===== src/rtl/stroke_interpolator.sv =====
// Brush-position driver for the frame buffer: walks a Bresenham line toward each
// accepted cursor sample, one pixel per video frame, or jumps there when the pen is up.
module stroke_interpolator #(
    parameter int H_RES = 640,
    parameter int V_RES = 360
) (
    input  logic       pixel_clk_in,
    input  logic       rst_in,
    input  logic       nf_in,
    input  logic       sample_valid_in,
    output logic       sample_ready_out,
    input  logic [9:0] sample_x_in,
    input  logic [8:0] sample_y_in,
    input  logic       pen_down_in,
    output logic [9:0] x_out,
    output logic [8:0] y_out,
    output logic       draw_out,
    output logic       busy_out
);

    // Handshake: a sample transfers on a clock edge where sample_valid_in and
    // sample_ready_out are both high; the source holds valid and data until then.
    typedef enum logic [1:0] {
        IDLE = 2'd0,
        JUMP = 2'd1,
        LINE = 2'd2
    } state_t;

    localparam logic [9:0] X_MAX = 10'(H_RES - 1);
    localparam logic [8:0] Y_MAX = 9'(V_RES - 1);

    state_t state;
    state_t state_next;

    logic has_prev;
    logic pen_r;
    logic [9:0] tx_r;
    logic [8:0] ty_r;
    logic signed [11:0] dx_r;
    logic signed [11:0] dy_r;
    logic signed [11:0] err_r;
    logic sx_neg_r;
    logic sy_neg_r;

    logic accept;
    logic [9:0] tx_c;
    logic [8:0] ty_c;
    logic same_pos;

    logic signed [10:0] ddx;
    logic signed [10:0] ddy;
    logic signed [10:0] adx;
    logic signed [10:0] ady;
    logic signed [10:0] ndy;
    logic signed [11:0] dx_c;
    logic signed [11:0] dy_c;
    logic signed [11:0] err_c;

    logic signed [12:0] e2;
    logic signed [12:0] dx_13;
    logic signed [12:0] dy_13;
    logic step_x;
    logic step_y;
    logic signed [11:0] err_step;
    logic [9:0] x_step;
    logic [8:0] y_step;
    logic line_done;

    assign accept   = sample_valid_in && sample_ready_out;
    assign tx_c     = (sample_x_in > X_MAX) ? X_MAX : sample_x_in;
    assign ty_c     = (sample_y_in > Y_MAX) ? Y_MAX : sample_y_in;
    assign same_pos = (tx_c == x_out) && (ty_c == y_out);

    // Line setup is taken from the live brush position in the acceptance cycle,
    // so the first step can happen on the very next nf_in.
    always_comb begin
        ddx   = $signed({1'b0, tx_c}) - $signed({1'b0, x_out});
        ddy   = $signed({2'b00, ty_c}) - $signed({2'b00, y_out});
        adx   = ddx[10] ? -ddx : ddx;
        ady   = ddy[10] ? -ddy : ddy;
        ndy   = -ady;
        dx_c  = $signed({adx[10], adx});
        dy_c  = $signed({ndy[10], ndy});
        err_c = dx_c + dy_c;
    end

    always_comb begin
        e2       = $signed({err_r, 1'b0});
        dx_13    = $signed({dx_r[11], dx_r});
        dy_13    = $signed({dy_r[11], dy_r});
        step_x   = (e2 >= dy_13);
        step_y   = (e2 <= dx_13);
        err_step = err_r;
        if (step_x) begin
            err_step = err_step + dy_r;
        end
        if (step_y) begin
            err_step = err_step + dx_r;
        end

        x_step = x_out;
        if (step_x) begin
            if (sx_neg_r) begin
                x_step = (x_out == 10'd0) ? 10'd0 : x_out - 10'd1;
            end else begin
                x_step = (x_out == X_MAX) ? X_MAX : x_out + 10'd1;
            end
        end

        y_step = y_out;
        if (step_y) begin
            if (sy_neg_r) begin
                y_step = (y_out == 9'd0) ? 9'd0 : y_out - 9'd1;
            end else begin
                y_step = (y_out == Y_MAX) ? Y_MAX : y_out + 9'd1;
            end
        end

        line_done = (x_step == tx_r) && (y_step == ty_r);
    end

    always_ff @(posedge pixel_clk_in) begin
        if (!rst_in) begin
            state <= IDLE;
        end else begin
            state <= state_next;
        end
    end

    always_comb begin
        state_next = state;
        case (state)
            IDLE: begin
                if (accept) begin
                    if (!pen_down_in || !has_prev) begin
                        state_next = JUMP;
                    end else if (!same_pos) begin
                        state_next = LINE;
                    end else begin
                        state_next = IDLE;
                    end
                end
            end
            JUMP: begin
                if (nf_in) begin
                    state_next = IDLE;
                end
            end
            LINE: begin
                if (nf_in && line_done) begin
                    state_next = IDLE;
                end
            end
            default: state_next = IDLE;
        endcase
    end

    always_comb begin
        sample_ready_out = (state == IDLE);
        busy_out         = (state != IDLE);
    end

    // Brush outputs move only on nf_in edges so each frame sees one stable disc.
    always_ff @(posedge pixel_clk_in) begin
        if (!rst_in) begin
            x_out    <= 10'd0;
            y_out    <= 9'd0;
            draw_out <= 1'b0;
            has_prev <= 1'b0;
            pen_r    <= 1'b0;
            tx_r     <= 10'd0;
            ty_r     <= 9'd0;
            dx_r     <= 12'sd0;
            dy_r     <= 12'sd0;
            err_r    <= 12'sd0;
            sx_neg_r <= 1'b0;
            sy_neg_r <= 1'b0;
        end else begin
            if (accept) begin
                tx_r     <= tx_c;
                ty_r     <= ty_c;
                pen_r    <= pen_down_in;
                dx_r     <= dx_c;
                dy_r     <= dy_c;
                err_r    <= err_c;
                sx_neg_r <= ddx[10];
                sy_neg_r <= ddy[10];
            end
            case (state)
                JUMP: begin
                    if (nf_in) begin
                        x_out    <= tx_r;
                        y_out    <= ty_r;
                        draw_out <= pen_r;
                        has_prev <= pen_r;
                    end
                end
                LINE: begin
                    if (nf_in) begin
                        x_out    <= x_step;
                        y_out    <= y_step;
                        err_r    <= err_step;
                        draw_out <= 1'b1;
                    end
                end
                default: begin
                end
            endcase
        end
    end

endmodule

===== config.mk =====
export PLATFORM = ihp-sg13g2
export DESIGN_NAME = stroke_interpolator
export DESIGN_NICKNAME = d
export VERILOG_FILES = /design/src/rtl/stroke_interpolator.sv
export SDC_FILE = /design/constraint.sdc
export NUM_CORES = 1
export LEC_CHECK = 0
export BUFFER_PORTS_ARGS = -buffer_cell sg13g2_buf_2
export CORE_MARGIN = 20
export CORE_UTILIZATION = 45
export DETAILED_ROUTE_END_ITERATION = 8
export REMOVE_ABC_BUFFERS = 1
export SLEW_MARGIN = 20
export SYNTH_ARGS = -nofsm -noshare
export SYNTH_HDL_FRONTEND = slang
export SYNTH_SLANG_ARGS = --single-unit

===== constraint.sdc =====
create_clock -name pixel_clk_in -period 8.3 [get_ports pixel_clk_in]
set_input_delay 0.415 -clock pixel_clk_in [delete_from_list [all_inputs] [get_ports pixel_clk_in]]
set_output_delay 0.415 -clock pixel_clk_in [all_outputs]
set_load 0.01 [all_outputs]

==> reports/metrics.cfg, run 1 <==
[critical_path]
r2r_end = err_r[9]$_SDFF_PN0_
startpoint_type = input port
arrival_ns = 3.48
worst_r2r_startpoint = x_out[5]$_SDFFE_PN0P_
end_kind = flip-flop
required_ns = 8.45
r2r_setup_slack_ns = 5.02
reg2reg_depth = 18
crit_fanout = 8
path_class = input port to flip-flop

[power_and_ir_drop]
internal_power_uw = 949
p_leak_uw = 1.16
power_frac_seq_pct = 42.1
p_total_uw = 1310
combPwrFrac_pct = 25.8
switching_power_uw = 364
peakVddDrop_mv = 2.40
p_per_area_nw_per_um2 = 74.5
pwr-share-clk_pct = 32.1
swShare_pct = 27.7

[placement]
preCtsSetupSlack_ns = 4.73
hpwl_um = 30400
routabilityCongestion = 0.486
portBuffers = 45

[synth]
synth.top_cell.area_share_pct = 22.8
synth_top_flop_cell = dfrbpq_1
yosys.area.top_type = dfrbpq_1
ys_top_cells_by_count = nor2_1, a21oi_1, nand2_1, o21ai_1, buf_1
synth_area_um2 = 16500
ys_ff_latch = 77
synth_area_per_cell_um2 = 11.9
synth_most_common_cell = nor2_1
yosysSeqAreaShare_pct = 22.8
synth.distinct_cells = 40
synthCells = 1389
synth_top_cells_by_area = dfrbpq_1, a21oi_1, xnor2_1
ys_warn_count = 1

[job]
maxCapViolCount = 0

[grt]
grt_pass1_wl_um = 59300
grt_antenna_before_repair = 0
grt_usage_pct = 9.18
grt_pass1_vias = 9498
grt_max_degree = 17
grt-ovfl-total = 0

[hold_path]
hold_end = pen_r$_SDFFE_PN0P_
min_from = pen_down_in
hold-path-cell-count = 3
hp-class = input port to flip-flop

[sta]
rsz0062_at_grt = false
setup_tns_ns = 0
fin_ws_ns = 4.98
timing.fmax_mhz = 301
finClkSkew_ns = 0.0122
slew_headroom_pct = 81.7
finalHoldViolations = 0
drv_fanout = 1
post-route-period-util_pct = 40.1
drv_slew = 0
finalCriticalPeriod_ns = 3.32
whs_ns = 0.290
setup_viol = 0
worst_pin_slew_ns = 0.460

[clocking]
htree_levels = 4
clk_pin_slew_ns = 0.03
cts_tree = done
root_buffer = buf_8
cts_resized = 0
postCtsSetupBuffers = 0
cts.sinks = 77
clock_path_buffers = 2
insertion_delay_ns = 0.31
hold_buffers = 0
cts_buffers = 17

[route]
first_pass_iters = 5
viasPerCell = 6.42
drc_errors = 0
ant_nets = 0
drt_iter0_drc = 632
drt_wl_total_um = 37400
wl_per_cell_um = 25.1
route.vias.total = 9583

[run_status]
violations = fanout limit
status = complete, but fails checks

[die]
taps = 0
io_pins = 46
die_area_um2 = 53700
core_area_um2 = 35400
dieHeight_um = 232
start_util_pct = 46.7
rows = 49
die_x_um = 232

[final_layout]
fillers = 2223
drive_above_1_share_pct = 5.43
syn_to_final_growth_pct = 6.67
nets = 1515
diodes = 0

==> placed cells by master (no fill, tap or decap), types with 50 or more instances in the layout <==
cell type,instances
a21oi_1,138
inv_1,58
tiehi,77
nor2_1,167
a221oi_1,61
o21ai_1,103
xnor2_1,84
nand2_1,122
dfrbpq_1,77
buf_1,107
nor3_1,50
==> worst max-delay path, stage by stage <==
cell	delay, ns
buf_2	0.09
a21oi_1	0.09
o21ai_1	0.34
or3_2	0.23
nand3_1	0.15
a221oi_1	0.40
nand3_1	0.17
a221oi_1	0.20
xnor2_1	0.19
a221oi_1	0.30
a21oi_2	0.13
o21ai_1	0.18
nand3_1	0.13
a21oi_2	0.12
a21oi_2	0.10
xnor2_1	0.11
a221oi_1	0.15
==> worst max path at each step <==
| stage | startpoint | end | slack, ns | cells after the start |
|---|---|---|---|---|
| finish | sample_y_in[6] | err_r[9]$_SDFF_PN0_ | 4.98 | 17 |
| global route | sample_y_in[6] | err_r[9]$_SDFF_PN0_ | 4.66 | 17 |
| CTS | sample_y_in[6] | err_r[9]$_SDFF_PN0_ | 5.05 | 17 |
| detailed placement | sample_y_in[6] | err_r[9]$_SDFF_PN0_ | 4.73 | 17 |
| global placement | sample_y_in[6] | err_r[9]$_SDFF_PN0_ | 4.87 | 17 |
| floorplan | sample_x_in[8] | err_r[9]$_SDFF_PN0_ | 4.94 | 16 |
==> routing by layer <==
| metal | GRT usage [%] | share of wire [%] | wire (um) | up-vias |
|---|---|---|---|---|
| Metal1 | - | - | - | 4947 |
| Metal2 | 22.2 | 50 | 18700 | 4355 |
| Metal3 | 15.2 | 46 | 17200 | 277 |
| Metal4 | 0.0891 | 3.9 | 1460 | 4 |
| Metal5 | 0 | 0.013 | 5 | - |
==> sequential cells by signal (all words and copies together) (netlist names) <==
register  flops
pen_r         1
err_r        12
draw_out      1
tx_r         10
state         2
dx_r         10
sy_neg_r      1
dy_r         10
has_prev      1
ty_r          9
x_out        10
sx_neg_r      1
y_out         9
==> power by group through the flow <==
stage               logic (uW)  registers (uW)  clock network (uW)
floorplan                  230             558                   0
global placement           331             557                   0
detailed placement         334             558                   0
CTS                        336             553                 428
global route               376             556                 444
finish                     339             553                 422
==> cells by family (layout without fill, tap and decap cells) <==
logic type / after synthesis / after routing / synth area share, %
XOR/XNOR: 116 / 116 / 10.2
buffers and inverters: 205 / 232 / 10.5
other: 1 / 77 / 0.0439
multiplexers: 13 / 13 / 1.44
AND/OR/NAND/NOR: 622 / 622 / 32.6
AO/OA/AOI/OAI: 355 / 355 / 22.4
flip-flops: 77 / 77 / 22.8
==> stage by stage <==
step | instance area, um^2 | utilization (%) | cells
2_1_floorplan | 15700 | - | 1320
3_3_place_gp | 16900 | 47.7 | 1472
3_5_place_dp | 16900 | 47.7 | 1472
4_1_cts | 17600 | 49.8 | 1492
5_1_grt | 17600 | 49.8 | 1492
6_report | 17600 | 49.8 | 1492
==> final cells by class <==
class / instances / area [um^2] / share of cell area (%)
Tie cell: 77 / 559 / 3.17
Multi-Input combinational cell: 1106 / 11000 / 62.5
Clock inverter: 3 / 16.3 / 0.0926
Sequential cell: 77 / 3770 / 21.4
Timing Repair Buffer: 152 / 1180 / 6.72
Clock buffer: 17 / 749 / 4.25
Inverter: 60 / 336 / 1.90
No activity file was read; power rests on OpenSTA's default activity.
==> inputs of run 2 (changes only) <==
clock period = 3 ns   (was 8.3 ns; I/O delays follow)
==> run 2 against run 1 <==
Net effect:
- the flow still finishes with violations (fanout limit)
- first-iteration DRC count up 16%
- utilization increased by 1.9 points
- worst setup slack got worse by 4.9 ns
- hold slack got worse by 0.26 ns
- via count up 4.6%
- largest cell class unchanged
- highest routed layer unchanged
==> reports/metrics.cfg, run 2 (synthesis results as in run 1) <==
[sta]
finalCriticalPeriod_ns = 2.89
post-route-period-util_pct = 96.4
drv_fanout = 1  ; unchanged
drv_slew = 0  ; unchanged
timing.fmax_mhz = 346
setup_tns_ns = 0  ; unchanged
setup_viol = 0  ; unchanged
worst_pin_slew_ns = 0.361  ; was 0.460 ns
finalHoldViolations = 0  ; unchanged
whs_ns = 0.0327  ; was 0.290 ns
finClkSkew_ns = 0.00854  ; was 0.0122 ns
rsz0062_at_grt = true  ; was false
slew_headroom_pct = 85.6  ; was 81.7%

[power_and_ir_drop]
peakVddDrop_mv = 2.56  ; was 2.40 mV
internal_power_uw = 2670  ; was 949 uW
combPwrFrac_pct = 27.1  ; was 25.8%
pwr-share-clk_pct = 31.7  ; was 32.1%
swShare_pct = 28.1  ; was 27.7%
p_per_area_nw_per_um2 = 203  ; was 74.5 nW/um^2
power_frac_seq_pct = 41.2  ; was 42.1%
p_leak_uw = 1.13  ; was 1.16 uW
switching_power_uw = 1050  ; was 364 uW

[critical_path]
cp_common_cell = buf_1  ; was a221oi_1
path_class = flip-flop to flip-flop  ; was input port to flip-flop
crit_path_max_incr_delay_ns = 0.23  ; was 0.40 ns
arrival_ns = 3.07  ; was 3.48 ns
startpoint = y_out[0]$_SDFFE_PN0P_  ; was sample_y_in[6]
crit_fanout = 6  ; was 8
startpoint_type = flip-flop  ; was input port
required_ns = 3.17  ; was 8.45 ns
reg2reg_depth = 22  ; was 18
end_kind = flip-flop  ; unchanged
worst_r2r_startpoint = y_out[0]$_SDFFE_PN0P_  ; was x_out[5]$_SDFFE_PN0P_
critPathSlowestCell = nand2_1  ; was a221oi_1
cp_cell_sequence = nand2b_1 -> a221oi_1 -> or3_2 -> buf_1 -> buf_1 -> buf_1 -> buf_1 -> buf_1 -> nor2_1 -> o21ai_1 -> a21oi_2 -> o21ai_1 -> nand2_1 -> nor2_1 -> nor4_2 -> a21oi_1 -> nand3_1 -> a21oi_2 -> a21oi_2 -> buf_1 -> a221oi_1 -> nor3_1  ; was buf_2 -> a21oi_1 -> o21ai_1 -> or3_2 -> nand3_1 -> a221oi_1 -> nand3_1 -> a221oi_1 -> xnor2_1 -> a221oi_1 -> a21oi_2 -> o21ai_1 -> nand3_1 -> a21oi_2 -> a21oi_2 -> xnor2_1 -> a221oi_1

[grt]
grtUsagemetal3_pct = 15.0  ; was 15.2%
grt_use_metal2_pct = 23.1  ; was 22.2%
grt_pass1_vias = 9633  ; was 9498
grt-ovfl-total = 0  ; unchanged
busiest_layer = Metal2  ; unchanged
grt_use_metal4_pct = 0.138  ; was 0.0891%
grt_antenna_before_repair = 0  ; unchanged
grt_pass1_wl_um = 60300  ; was 59300 um
grt_usage_pct = 9.33  ; was 9.18%
grt_max_degree = 17  ; unchanged

[placement]
routabilityCongestion = 0.495  ; was 0.486
hpwl_um = 30900  ; was 30400 um
portBuffers = 45  ; unchanged

[die]
taps = 0  ; unchanged
start_util_pct = 46.7  ; unchanged
io_pins = 46  ; unchanged
rows = 49  ; unchanged
core_area_um2 = 35400  ; unchanged
die_area_um2 = 53700  ; unchanged
die_x_um = 232  ; unchanged
dieHeight_um = 232  ; unchanged

[final_layout]
drive_above_1_share_pct = 6.82  ; was 5.43%
multi_input_area_um2 = 11100  ; was 11000 um^2
largest_reg_flops = 12  ; unchanged
syn_to_final_growth_pct = 10.6  ; was 6.67%
fillers = 2183  ; was 2223
seqCellArea_um2 = 3780  ; was 3770 um^2
nets = 1593  ; was 1515
diodes = 0  ; unchanged
mostFrequentLayoutCell = buf_1  ; was nor2_1
regMostFlops = err_r  ; unchanged
layout_common_cells = buf_1, nor2_1, a21oi_1, nand2_1, o21ai_1  ; was nor2_1, a21oi_1, nand2_1, buf_1, o21ai_1
fin_util_pct = 51.7  ; was 49.8%

[route]
drt_wl_total_um = 38800  ; was 37400 um
wl_per_cell_um = 24.7  ; was 25.1 um
drt_iter0_drc = 734  ; was 632
viasPerCell = 6.38  ; was 6.42
drc_errors = 0  ; unchanged
first_pass_iters = 5  ; unchanged
ant_nets = 0  ; unchanged
route.vias.total = 10022  ; was 9583

[clocking]
cts.sinks = 77  ; unchanged
insertion_delay_ns = 0.30  ; was 0.31 ns
hold_buffers = 0  ; unchanged
htree_levels = 4  ; unchanged
root_buffer = buf_8  ; unchanged
cts_buffers = 17  ; unchanged
cts_tree = done  ; unchanged
clock_path_buffers = 2  ; unchanged
clk_pin_slew_ns = 0.03  ; about the same

[hold_path]
hold-path-cell-count = 3  ; unchanged
min_from = pen_down_in  ; unchanged
hp-class = input port to flip-flop  ; unchanged

[job]
maxCapViolCount = 0  ; unchanged

[run_status]
violations = fanout limit  ; unchanged
status = complete, but fails checks  ; unchanged

run 2: layout make-up:
type / count / share of cell area, %
clock buffer: 17 / 4.10
timing repair buffer: 230 / 9.71
sequential: 77 / 20.7
inverter: 60 / 1.84
multi-input combinational: 1106 / 60.5
clock inverter: 3 / 0.0893
tie: 77 / 3.06
run 2: worst paths after layout:
path                     endpoint  slack, ns
max          err_r[11]$_SDFF_PN0_       0.11
max reg2reg  err_r[11]$_SDFF_PN0_       0.11
min reg2reg  ty_r[8]$_SDFFE_PN0P_       0.30
min            pen_r$_SDFFE_PN0P_       0.03
run 2: through the flow:
step	cell area, um^2	setup slack, ns	total power [uW]	std cells
3_5_place_dp	17200	0.0437	2500	1514
4_1_cts	17900	0.00507	3700	1534
3_3_place_gp	17200	0.0925	2490	1514
6_report	18300	0.109	3720	1570
2_1_floorplan	15700	-0.0933	2180	1320
5_1_grt	18300	-0.0717	3900	1570
run 2: routing by layer:
| metal | share of wire, % | wire length (um) | vias up |
|---|---|---|---|
| Metal4 | 4.6 | 1790 | 10 |
| Metal5 | 0.12 | 48 | - |
| Metal3 | 44 | 17100 | 316 |
| Metal2 | 51 | 19800 | 4594 |
| Metal1 | - | - | 5102 |
run 2: power by group through the flow:
stage	Combinational (uW)	Clock (uW)	Sequential (uW)
finish	1010	1180	1530
global route	1110	1240	1540
CTS	963	1200	1530
detailed placement	955	0	1540
global placement	945	0	1540
floorplan	636	0	1540
run 2: what timing repair did:
action / CTS / global route
setup buffers: 0 / 36
endpoints found under the setup margin: 0 / 7
resized for setup: 0 / 20
run 2: worst max-delay path: cells and delay by family (launching register included):
family	cells	cell delay, ns
AOI/OAI and AO/OA	8	1.08
and+or+nand+nor	8	1.01
DFF	1	0.20
buffers and inverters	6	0.48
